**src/rtl/fifo_serial_tx_pkg.sv**
```systemverilog
// Shared definitions for the FIFO-side serial transmitter: state encodings,
// data width and timer width.
package fifo_serial_tx_pkg;

  typedef enum logic [1:0] {
    IDLE  = 2'd0,
    START = 2'd1,
    DATA  = 2'd2,
    STOP  = 2'd3
  } tx_state_e;

  localparam int unsigned DATA_BITS = 8;
  localparam int unsigned BIT_IDX_W = 3;
  localparam int unsigned TIMER_W   = 8;

  localparam logic [BIT_IDX_W-1:0] LAST_BIT = BIT_IDX_W'(DATA_BITS - 1);

endpackage

```
**src/rtl/fifo_serial_tx_bit_timer.sv**
```systemverilog
// Bit-time counter: counts 0..CLKS_PER_BIT-1 and wraps, TICK marks the last
// cycle of each bit period. CLR holds/forces the count to zero.
module bit_timer
  import fifo_serial_tx_pkg::*;
#(
  parameter int unsigned CLKS_PER_BIT = 16
) (
  input  logic CLK,
  input  logic RESET,
  input  logic CLR,
  output logic TICK
);

  localparam logic [TIMER_W-1:0] LAST_CNT = TIMER_W'(CLKS_PER_BIT - 1);

  logic [TIMER_W-1:0] cnt_q;
  logic [TIMER_W-1:0] cnt_d;

  assign TICK = (cnt_q == LAST_CNT);

  // Next count: wrap after the last cycle of a bit, or clear on request.
  always_comb begin
    cnt_d = cnt_q + TIMER_W'(1);
    if (CLR || TICK) begin
      cnt_d = '0;
    end
  end

  // Count register with asynchronous clear.
  always_ff @(posedge CLK or posedge RESET) begin
    if (RESET) begin
      cnt_q <= '0;
    end else begin
      cnt_q <= cnt_d;
    end
  end

endmodule

```
**src/rtl/fifo_serial_tx.sv**
```systemverilog
// 8N1 serial transmitter fed directly from a 16x8 FIFO. One word is read per
// frame; frames run back to back with a single IDLE cycle while data remains.
module fifo_serial_tx
  import fifo_serial_tx_pkg::*;
#(
  parameter int unsigned CLKS_PER_BIT = 16
) (
  input  logic                 CLK,
  input  logic                 RESET,
  input  logic                 EN,
  input  logic [DATA_BITS-1:0] FIFO_DOUT,
  input  logic                 FIFO_EF,
  output logic                 FIFO_RE,
  output logic                 TXD,
  output logic                 BUSY,
  output logic                 FRAME_DONE
);

  tx_state_e              state_q;
  logic [DATA_BITS-1:0]   shreg_q;
  logic [BIT_IDX_W-1:0]   bit_idx_q;
  logic                   txd_q;
  logic                   busy_q;
  logic                   tick;
  logic                   tmr_clr;

  // The read strobe has to be combinational so the FIFO advances on the same
  // edge that captures its head word; RESET gates it while the FSM is held.
  assign FIFO_RE    = (state_q == IDLE) && EN && !FIFO_EF && !RESET;
  assign FRAME_DONE = (state_q == STOP) && tick;
  assign TXD        = txd_q;
  assign BUSY       = busy_q;

  // Holding the timer cleared through IDLE makes START begin at count 0;
  // every other state exit happens on TICK, where the counter wraps to 0.
  assign tmr_clr = (state_q == IDLE);

  bit_timer #(
    .CLKS_PER_BIT(CLKS_PER_BIT)
  ) u_bit_timer (
    .CLK  (CLK),
    .RESET(RESET),
    .CLR  (tmr_clr),
    .TICK (tick)
  );

  // Frame sequencer: TXD is loaded one edge ahead so the line is registered.
  always_ff @(posedge CLK or posedge RESET) begin
    if (RESET) begin
      state_q   <= IDLE;
      shreg_q   <= '0;
      bit_idx_q <= '0;
      txd_q     <= 1'b1;
      busy_q    <= 1'b0;
    end else begin
      case (state_q)
        IDLE: begin
          if (FIFO_RE) begin
            shreg_q   <= FIFO_DOUT;
            bit_idx_q <= '0;
            txd_q     <= 1'b0;
            busy_q    <= 1'b1;
            state_q   <= START;
          end
        end
        START: begin
          if (tick) begin
            txd_q   <= shreg_q[0];
            state_q <= DATA;
          end
        end
        DATA: begin
          if (tick) begin
            if (bit_idx_q == LAST_BIT) begin
              txd_q   <= 1'b1;
              state_q <= STOP;
            end else begin
              bit_idx_q <= bit_idx_q + BIT_IDX_W'(1);
              shreg_q   <= shreg_q >> 1;
              txd_q     <= shreg_q[1];
            end
          end
        end
        STOP: begin
          if (tick) begin
            busy_q  <= 1'b0;
            state_q <= IDLE;
          end
        end
        default: begin
          state_q <= IDLE;
        end
      endcase
    end
  end

endmodule
```
**config.mk**
```make
export PLATFORM = asap7
export DESIGN_NAME = fifo_serial_tx
export DESIGN_NICKNAME = d
export VERILOG_FILES = /design/src/rtl/fifo_serial_tx_pkg.sv /design/src/rtl/fifo_serial_tx_bit_timer.sv /design/src/rtl/fifo_serial_tx.sv
export SDC_FILE = /design/constraint.sdc
export NUM_CORES = 1
export LEC_CHECK = 0
export ABC_AREA = 1
export BUFFER_PORTS_ARGS = -buffer_cell BUFx2_ASAP7_75t_R
export CELL_PAD_IN_SITES_DETAIL_PLACEMENT = 0
export CELL_PAD_IN_SITES_GLOBAL_PLACEMENT = 1
export CORE_MARGIN = 1.5
export CORE_UTILIZATION = 35
export CORNER = TC
export DETAILED_ROUTE_END_ITERATION = 8
export GPL_TIMING_DRIVEN = 0
export PLACE_DENSITY = 0.64
export SLEW_MARGIN = 15
export SYNTH_ARGS = -nofsm -noshare
export SYNTH_HDL_FRONTEND = slang
export SYNTH_SLANG_ARGS = --single-unit
```
**constraint.sdc**
```tcl
# times in ps, capacitances in fF
create_clock -name CLK -period 240 [get_ports CLK]
set_clock_uncertainty 15 [all_clocks]
set_input_delay 12 -clock CLK [delete_from_list [all_inputs] [get_ports CLK]]
set_output_delay 12 -clock CLK [all_outputs]
set_load 2 [all_outputs]
```
==> flow_metrics.env, run 1 <==
export IMPL_cts_root_buf="BUFx2"
export IMPL_clock_latency_ps=49
export IMPL_yosysSeqAreaShare=0.355
export IMPL_totalWireLength_um=483
export IMPL_dp_cells=270
export IMPL_cts_max_level=1
export IMPL_hold_path_class="in -> reg"
export IMPL_path_class="reg -> out"
export IMPL_synth_top_area_frac=0.355
export IMPL_vias=1781
export IMPL_first_global_vias=1909
export IMPL_setup_tns_ps=-234
export IMPL_final_cell_area_um2=36.1
export IMPL_clk_pin_slew_ps=41
export IMPL_postRouteAntennaNets=0
export IMPL_synthesis_instances=173
export IMPL_cellPowerDensity_nw_per_um2=26000
export IMPL_die_area_um2=129
export IMPL_fin_util=0.535
export IMPL_worstPathArrival_ps=230
export IMPL_place_area_um2=28.4
export IMPL_worst_slack_ps=-16.5
export IMPL_die_h_um=11.4
export IMPL_fmax_ghz=3.90
export IMPL_crit_fanout=3
export IMPL_tightest_slew_ps=102
export IMPL_finalWeightedCongestion=0.496
export IMPL_cts_sinks=23
export IMPL_syn_area_um2=24.5
export IMPL_crit_top_cell="NAND2x2"
export IMPL_hold_viol=0
export IMPL_grt_max_degree=23
export IMPL_clockBufferDepth=2
export IMPL_slew_headroom=0.680
export IMPL_start_util=0.364
export IMPL_irDropWorstVdd_mv=7.56
export IMPL_p_leak_nw=28.9
export IMPL_drtPass1Iterations=2
export IMPL_wl_per_cell_um=1.45
export IMPL_grt_pass1_wl_um=840
export IMPL_cp_slowest_cell="DFFASRHQNx1"
export IMPL_grt_overflow_total=0
export IMPL_violations="negative setup slack"
export IMPL_use_m3=0.112
export IMPL_io_buffers=15
export IMPL_synth_area_top_cells="DFFASRHQNx1 36%, OAI21x1 12%, NAND3x1 8.5%"
export IMPL_num_rows=30
export IMPL_grtUsageTotal=0.0499
export IMPL_finalSetupViolCount=23
export IMPL_ys_warn_count=1
export IMPL_yosysUniqueCellTypes=25
export IMPL_end_kind="output port"
export IMPL_grt_setup_unrepaired="true"
export IMPL_path_cells="NOR2x2, NAND2x2, INVx3, NAND2x2, NOR2x1, BUFx3"
export IMPL_period_share=1.07
export IMPL_syn2layout_area_growth_pct=47.0
export IMPL_period_minus_slack_ps=257
export IMPL_n_antenna_cell=0
export IMPL_yosysTopAreaCell="DFFASRHQNx1"
export IMPL_drc=0
export IMPL_busiest_layer="M3"
export IMPL_drive_above_1_share=0.484
export IMPL_synth_seq_cells=23
export IMPL_maxSlewViolCount=0
export IMPL_dpl_hpwl_um=324
export IMPL_numCtsBuffers=3
export IMPL_drt_iter0_drc=37
export IMPL_core_um2=67.4
export IMPL_io_pins=16
export IMPL_startpoint_type="flip-flop"
export IMPL_cap_violations=0
export IMPL_use_m4=0.00857
export IMPL_via_per_inst=5.35
export IMPL_critical_path_max_stage_delay_ps=76
export IMPL_required_ps=213
export IMPL_avgSynthCellArea_um2=0.142
export IMPL_use_m2=0.108
export IMPL_die_w_um=11.4
export IMPL_cts_tree="done"
export IMPL_status="finished with violations"
export IMPL_fin_cells=333
export IMPL_nets=286
[routing by layer]
metal	wire length, um	up-vias
M3	265	66
M1	-	709
M7	0	-
M6	0	0
M2	177	993
M5	14	0
M4	25	13
[placed cells by master (no fill, tap or decap), drive strengths merged]
| cell type | count |
|---|---|
| AND3 | 4 |
| OR3 | 2 |
| OA21 | 1 |
| INV | 25 |
| OAI21 | 25 |
| NAND2 | 33 |
| TIEHI | 23 |
| NOR3 | 2 |
| NOR2 | 21 |
| DFFASRHQN | 23 |
| XNOR2 | 1 |
| NAND3 | 13 |
| AOI21 | 8 |
| AO21 | 3 |
| AND2 | 3 |
| BUF | 84 |
| XOR2 | 2 |
[path summary, 6_finish.rpt]
check	cells after the start	to	slack (ps)	start
worst max-delay path	6	FRAME_DONE	-17	u_bit_timer.cnt_q[1]
worst min-delay path	6	shreg_q[0]	6	FIFO_DOUT[0]
worst max register to register	9	shreg_q[4]	-15	state_q[0]
worst min register to register	1	BUSY	40	BUSY
max in group asynchronous	7	u_bit_timer.cnt_q[0]	116	RESET
min in group asynchronous	6	TXD	12	RESET
[kinds of logic (layout without fill, tap and decap cells)]
group	after synthesis	in the layout	share of synthesized area
compound gates	37	37	0.172
xor+xnor	3	3	0.0196
buf+inv	31	109	0.0832
flops	23	23	0.355
other cells	1	23	0.00178
simple gates	78	78	0.368
[power breakdown]
| group | switching [mW] | leakage [nW] | internal [mW] |
|---|---|---|---|
| Clock | 0.0356 | 0.273 | 0.0171 |
| Combinational | 0.396 | 24.8 | 0.297 |
| Sequential | 0.0325 | 3.77 | 0.161 |
| Total | 0.464 | 28.9 | 0.476 |
[synthesized netlist by cell type]
cell / number
OA21x2: 1
INVx4: 1
AOI21x1: 8
INVx3: 1
NOR3x2: 1
AND2x2: 3
TIEHIx1: 1
XOR2x2: 2
BUFx12f: 1
AO21x1: 3
NOR2x1: 18
NAND3x1: 13
NOR3x1: 1
BUFx6f: 2
INVx2: 4
INVx1: 19
OR3x1: 2
NOR2x2: 3
NAND2x2: 14
AND3x1: 4
OAI21x1: 25
BUFx3: 3
NAND2x1: 19
DFFASRHQNx1: 23
XNOR2x2: 1
[repair_timing]
| action | in CTS | in global routing |
|---|---|---|
| endpoints found under the setup margin | 21 | 24 |
| hold endpoints to repair | 33 | 1 |
| gates resized for setup | 27 | 4 |
| cloned | 2 | 0 |
| pin swaps | 28 | 15 |
| setup buffers | 34 | 2 |
| hold buffers | 20 | 1 |
[area by class of cell]
type | count | area [um2]
fill | 357 | 31.3
multi-input combinational | 118 | 15.5
sequential | 23 | 8.72
timing repair buffer | 74 | 6.55
tap | 60 | 1.75
inverter | 25 | 1.27
buffer | 6 | 1.02
tie | 23 | 1.01
clock buffer | 4 | 0.292
[state kept, by name, indices dropped and copies added (netlist names)]
signal,flops
BUSY,1
u_bit_timer.cnt_q,8
bit_idx_q,3
state_q,2
TXD,1
shreg_q,8
[metrics by stage]
step	hold slack (ps)	setup WS, ps	power, mW
final	5.93	-16.5	0.939
after global routing	6.64	-24.9	0.980
after CTS	5.87	-16.9	0.922
after detailed placement	23.5	-24.0	0.684
after global placement	22.9	-20.8	0.679
after floorplan	1.63	-5.78	0.633
[critical path, delay by kind of cell, from the launching register on]
kind	cells	cell delay (ps)
flip-flops	1	76
AND/OR/NAND/NOR	4	67
buffers and inverters	2	35
No activity file was read; power rests on OpenSTA's default activity.
==> run 2: changes to the inputs <==
- ABC_AREA: 1 -> default
- CTS_CLUSTER_SIZE: default -> 8
- PLACE_DENSITY: 0.64 -> 0.65
- RECOVER_POWER: default -> 25
==> run 2 against run 1 <==
The run still ends with negative setup slack unresolved. Worst hold slack worse by 0.36 ps. Largest power group is now registers. Clock power shrank 0.8%. Die area decreased by 15%. Power down 85%. Critical path type unchanged. First-iteration DRC count is 2.7% higher. Fmax fell by 13%. Global-route usage hardly changed. Final cell count shrank 18%. Sequential cell count unchanged. Sequential share of layout area grew 6.9 points. Synthesized cell count decreased by 23%. Critical endpoint unchanged. Routed wire length is 7.2% lower.
==> flow_metrics.env, run 2 <==
export IMPL_status="finished with violations"
export IMPL_violations="negative setup slack"
export IMPL_synth_top_area_frac=0.445
export IMPL_final_cell_area_um2=28.1
export IMPL_p_leak_nw=29.9
export IMPL_min_from="FIFO_EF"
export IMPL_most_common_layout_cells="39 x BUFx2, 23 x DFFASRHQNx1, 23 x TIEHIx1"
export IMPL_io_pins=16
export IMPL_hold_path_class="in -> reg"
export IMPL_grt_setup_unrepaired="true"
export IMPL_place_area_um2=23.2
export IMPL_postRouteAntennaNets=0
export IMPL_fmax_ghz=3.40
export IMPL_hold_viol=0
export IMPL_drc=0
export IMPL_p_total_mw=0.137
export IMPL_core_um2=54.3
export IMPL_ys_flop_type="DFFASRHQNx1"
export IMPL_slew_headroom=0.373
export IMPL_end_kind="output port"
export IMPL_num_rows=27
export IMPL_drt_iter0_drc=38
export IMPL_worst_slack_ps=-54.2
export IMPL_die_h_um=10.5
export IMPL_avgSynthCellArea_um2=0.146
export IMPL_synth_xor_area_share=0.0327
export IMPL_io_buffers=15
export IMPL_via_per_inst=5.98
export IMPL_holdWs_ps=5.56
export IMPL_die_area_um2=110
export IMPL_synth_seq_cells=23
export IMPL_cts_sinks=23
export IMPL_grtUsageTotal=0.0495
export IMPL_first_global_vias=1495
export IMPL_wl_per_cell_um=1.64
export IMPL_worstReg2RegEnd="bit_idx_q[0]"
export IMPL_totalWireLength_um=448
export IMPL_nets=232
export IMPL_top_regs="shreg_q: 8 flops, u_bit_timer.cnt_q: 8 flops, bit_idx_q: 3 flops"
export IMPL_async_flop_share=1.00
export IMPL_synth_simple_gate_area_frac=0.201
export IMPL_grt_pass1_wl_um=714
export IMPL_period_share=1.23
export IMPL_cellPowerDensity_nw_per_um2=4860
export IMPL_crit_start="u_bit_timer.cnt_q[2]"
export IMPL_finalSetupViolCount=23
export IMPL_synth_area_top_cells="DFFASRHQNx1 44%, AO222x2 6.3%, OR3x1 5.4%"
export IMPL_worstPathArrival_ps=267
export IMPL_tightest_slew_ps=201
export IMPL_start_util=0.361
export IMPL_yosysTopAreaCell="DFFASRHQNx1"
export IMPL_path_class="reg -> out"
export IMPL_drive_above_1_share=0.457
export IMPL_dpl_hpwl_um=289
export IMPL_irDropWorstVdd_mv=1.54
export IMPL_maxSlewViolCount=0
export IMPL_period_minus_slack_ps=294
export IMPL_yosysSeqAreaShare=0.445
export IMPL_clock_latency_ps=50
export IMPL_fin_cells=273
export IMPL_yosysUniqueCellTypes=28
export IMPL_synth_comb_area_leader="compound AO/OA/AOI/OAI gates"
export IMPL_setup_tns_ps=-721
export IMPL_cts_root_buf="BUFx2"
export IMPL_cts_tree="done"
export IMPL_holdPathStages=5
export IMPL_grt_overflow_total=0
export IMPL_syn2layout_area_growth_pct=43.2
export IMPL_r2r_start="u_bit_timer.cnt_q[2]"
export IMPL_yosys_area_share_adder=0
export IMPL_r2r_slack_ps=-47
export IMPL_finalWeightedCongestion=0.533
export IMPL_synth_top_cells_by_count="23 x DFFASRHQNx1, 18 x INVx1, 12 x OR3x1"
export IMPL_synth_compound_area_share=0.231
export IMPL_syn_area_um2=19.6
export IMPL_clockBufferDepth=2
export IMPL_clk_pin_slew_ps=39
export IMPL_cts_max_level=1
export IMPL_yosysMostFrequentCell="DFFASRHQNx1"
export IMPL_startpoint_type="flip-flop"
export IMPL_grt_max_degree=24
export IMPL_worstHoldEndpoint="BUSY"
export IMPL_vias=1633
export IMPL_ff2ff_path_depth=6
export IMPL_crit_fanout=3
export IMPL_numCtsBuffers=3
export IMPL_required_ps=213
export IMPL_cap_violations=0
export IMPL_synthesis_instances=134
export IMPL_drtPass1Iterations=2
export IMPL_die_w_um=10.5
export IMPL_dp_cells=225
export IMPL_n_antenna_cell=0
export IMPL_ys_warn_count=1
export IMPL_final_common_cell="BUFx2"
-- run 2: cell count changes in the layout (fill, tap and decap cells not counted), moves of 4 or more --
cell / change
OR3x1: +10
NAND2x2: -14
AO21x1: +4
NOR2x2: -6
OA21x2: +5
BUFx3: -10
INVx2: -4
AND3x1: +4
OAI21x1: -18
NAND3x2: -11
NOR2x1: -13
NAND2x1: -10
AOI21x1: -7
AO222x2: +7
-- run 2: how the worst max path moves through the flow --
stage / endpoint / slack [ps]
finish: FRAME_DONE / -54
floorplan: bit_idx_q[0] / -55
global placement: bit_idx_q[0] / -67
global route: FRAME_DONE / -64
detailed placement: bit_idx_q[0] / -69
CTS: FRAME_DONE / -70
-- run 2: final cells by class --
type	count	area [um2]
fill	298	26.3
timing repair buffer	60	5.45
tap	54	1.57
clock buffer	4	0.292
multi-input combinational	83	9.27
buffer	8	0.919
tie	23	1.01
inverter	18	0.831
sequential	23	8.72
-- run 2: logic make-up (layout without fill, tap and decap cells) --
logic type / count (synthesis) / after routing
compound gates: 36 / 36
xor+xnor: 4 / 4
buf+inv: 27 / 90
flops: 23 / 23
other cells: 1 / 23
simple gates: 43 / 43
-- run 2: report_power, final --
| group | leakage (nW) | internal [mW] | switching [mW] | total, mW |
|---|---|---|---|---|
| clock network | 0.273 | 0.0171 | 0.0353 | 0.0523 |
| registers | 3.66 | 0.0704 | 0.0000336 | 0.0704 |
| logic | 26.0 | 0.00618 | 0.00758 | 0.0138 |
-- run 2: through the flow --
| step | util | setup WS, ps |
|---|---|---|
| final | 0.517 | -54.2 |
| after global routing | 0.517 | -64.4 |
| after CTS | 0.501 | -70.4 |
| after detailed placement | 0.428 | -68.6 |
| after global placement | 0.428 | -67.1 |
| after floorplan | - | -54.8 |
-- run 2: timing repair --
action | CTS | global route
setup endpoints to repair | 23 | 23
pin swaps | 7 | 8
setup buffers | 19 | 7
gates cloned | 1 | 1
resized for setup | 15 | 5
endpoints found under the hold margin | 26 | 1
hold buffers | 16 | 1
-- run 2: per-layer routing --
metal | share of wire | GRT usage | wire [um] | vias up
M5 | 0.042 | 0.0181 | 19 | 0
M2 | 0.40 | 0.114 | 177 | 905
M4 | 0.065 | 0.0128 | 29 | 16
M3 | 0.50 | 0.0959 | 222 | 92
M6 | 0 | 0 | 0 | 0
M7 | 0 | 0 | 0 | -
M1 | - | - | - | 620
-- run 2: critical path, stage by stage (launching register included) --
cell and delay, ps:
DFFASRHQNx1 74, OR4x1 45, OR3x1 38, OR2x2 29, NOR2x1 11, BUFx3 20
==> run 3: changes to the inputs <==
--- a/constraint.sdc
+++ b/constraint.sdc
@@ -4,3 +4,3 @@
 set_input_delay 12 -clock CLK [delete_from_list [all_inputs] [get_ports CLK]]
 set_output_delay 12 -clock CLK [all_outputs]
-set_load 2 [all_outputs]
+set_load 5 [all_outputs]
==> run 3 against run 2 <==
The flow still finishes with violations (negative setup slack). Final cell count fell by 1.5%. First-iteration DRC count down 26%. Worst hold slack worse by 3.1 ps. Clock power down 3%. Routed wire length decreased by 8.5%. Sequential cell count unchanged. Via count down 4.2%. Non-clock buffer count down 4. Core utilization down 0.54 points. Critical path type unchanged. Largest power group unchanged.
==> flow_metrics.env, run 3 (synthesis results as in run 2) <==
export IMPL_nets=228
export IMPL_path_class="reg -> out"
export IMPL_wl_m2_um=177
export IMPL_n_antenna_cell=0
export IMPL_cellPowerDensity_nw_per_um2=4840
export IMPL_period_share=1.23
export IMPL_wl_m3_um=194
export IMPL_die_area_um2=110
export IMPL_maxSlewViolCount=0
export IMPL_die_h_um=10.5
export IMPL_worst_slack_ps=-54.7
export IMPL_fmax_ghz=3.39
export IMPL_end_kind="output port"
export IMPL_cts_sinks=23
export IMPL_path_cells="OR4x1, OR3x1, OR2x6, NOR2x2, BUFx6f"
export IMPL_irDropWorstVdd_mv=1.59
export IMPL_num_rows=27
export IMPL_worstPathArrival_ps=268
export IMPL_n_fill_cell=289
export IMPL_worst_path_buf_inv=1
export IMPL_cp_depth=5
export IMPL_drt_iter0_drc=28
export IMPL_cap_violations=0
export IMPL_clock_latency_ps=48
export IMPL_grt_pass1_wl_um=664
export IMPL_drtPass1Iterations=4
export IMPL_ff2ff_path_depth=7
export IMPL_die_w_um=10.5
export IMPL_startpoint_type="flip-flop"
export IMPL_grt_max_degree=24
export IMPL_slew_headroom=0.390
export IMPL_required_ps=213
export IMPL_finalWeightedCongestion=0.536
export IMPL_cts_root_buf="BUFx2"
export IMPL_cp_slowest_cell="DFFASRHQNx1"
export IMPL_syn2layout_area_growth_pct=41.7
export IMPL_top_regs="shreg_q: 8 flops, u_bit_timer.cnt_q: 8 flops, bit_idx_q: 3 flops"
export IMPL_hold_viol=0
export IMPL_routed_wl_m4_um=23
export IMPL_clockBufferDepth=2
export IMPL_grt_overflow_total=0
export IMPL_critical_path_max_stage_delay_ps=70
export IMPL_most_common_layout_cells="37 x BUFx2, 23 x DFFASRHQNx1, 23 x TIEHIx1"
export IMPL_drive_above_1_share=0.447
export IMPL_setup_tns_ps=-830
export IMPL_path_delay_family="simple AND/OR/NAND/NOR gates"
export IMPL_totalWireLength_um=410
export IMPL_vias=1565
export IMPL_p_leak_nw=29.3
export IMPL_p_total_mw=0.134
export IMPL_post_place_ws_ps=-67.7
export IMPL_clk_pin_slew_ps=39
export IMPL_cts_tree="done"
export IMPL_start_util=0.361
export IMPL_first_global_vias=1485
export IMPL_finalSetupViolCount=22
export IMPL_crit_fanout=2
export IMPL_grtUsageTotal=0.0458
export IMPL_via_per_inst=5.82
export IMPL_grt_setup_unrepaired="true"
export IMPL_postRouteAntennaNets=0
export IMPL_status="finished with violations"
export IMPL_numCtsBuffers=3
export IMPL_tightest_slew_ps=195
export IMPL_period_minus_slack_ps=295
export IMPL_io_buffers=15
export IMPL_cts_max_level=1
export IMPL_dpl_hpwl_um=277
export IMPL_holdPathStages=4
export IMPL_drc=0
export IMPL_violations="negative setup slack"
export IMPL_core_um2=54.3
export IMPL_hold_path_class="in -> reg"
export IMPL_final_common_cell="BUFx2"
export IMPL_wl_per_cell_um=1.52
export IMPL_io_pins=16
[run 3: worst reg2reg max path, stage by stage (launching register included)]
cell	delay, ps
DFFASRHQNx1	70
OR4x1	45
OR3x1	41
BUFx6f	27
BUFx12f	20
BUFx6f	17
OA211x2	31
AOI21x1	13
[run 3: worst paths after layout]
path	from	endpoint	slack (ps)
worst max-delay path	u_bit_timer.cnt_q[1]	FRAME_DONE	-55
worst min-delay path	FIFO_DOUT[4]	shreg_q[4]	2
worst max register to register	u_bit_timer.cnt_q[1]	TXD	-51
worst min register to register	BUSY	BUSY	40
max in group asynchronous	RESET	TXD	118
min in group asynchronous	RESET	BUSY	11
[run 3: through the flow]
step	util	instances	hold slack (ps)	cell area [um2]
floorplan	-	156	0.417	20.6
global placement	0.429	225	19.1	23.3
detailed placement	0.429	225	19.9	23.3
CTS	0.489	257	0.217	26.6
global route	0.511	269	0.236	27.8
finish	0.511	269	2.48	27.8
[run 3: area by class of cell]
| type | count | area, um2 | area share |
|---|---|---|---|
| Inverter | 18 | 0.831 | 0.0299 |
| Sequential cell | 23 | 8.72 | 0.314 |
| Buffer | 8 | 0.933 | 0.0336 |
| Clock buffer | 4 | 0.292 | 0.0105 |
| Timing Repair Buffer | 56 | 5.00 | 0.180 |
| Tie cell | 23 | 1.01 | 0.0362 |
| Multi-Input combinational cell | 83 | 9.42 | 0.339 |
| Tap cell | 54 | 1.57 | 0.0567 |
[run 3: power by group]
group / internal, mW / switching, mW
sequential: 0.0704 / 0.0000326
clock: 0.0171 / 0.0336
combinational: 0.00597 / 0.00732
[run 3: routing by layer]
metal | vias up | share of wire | global-route usage
M1 | 612 | - | -
M2 | 883 | 0.43 | 0.106
M3 | 57 | 0.47 | 0.0895
M4 | 13 | 0.056 | 0.0131
M5 | 0 | 0.037 | 0.0140
M6 | 0 | 0 | 0
M7 | - | 0 | 0
[run 3: repair_timing]
| action | CTS | global route |
|---|---|---|
| hold endpoints to repair | 28 | 3 |
| pin swaps | 6 | 13 |
| hold buffers | 13 | 3 |
| endpoints found under the setup margin | 23 | 22 |
| setup buffers | 15 | 10 |
| gates resized for setup | 19 | 6 |
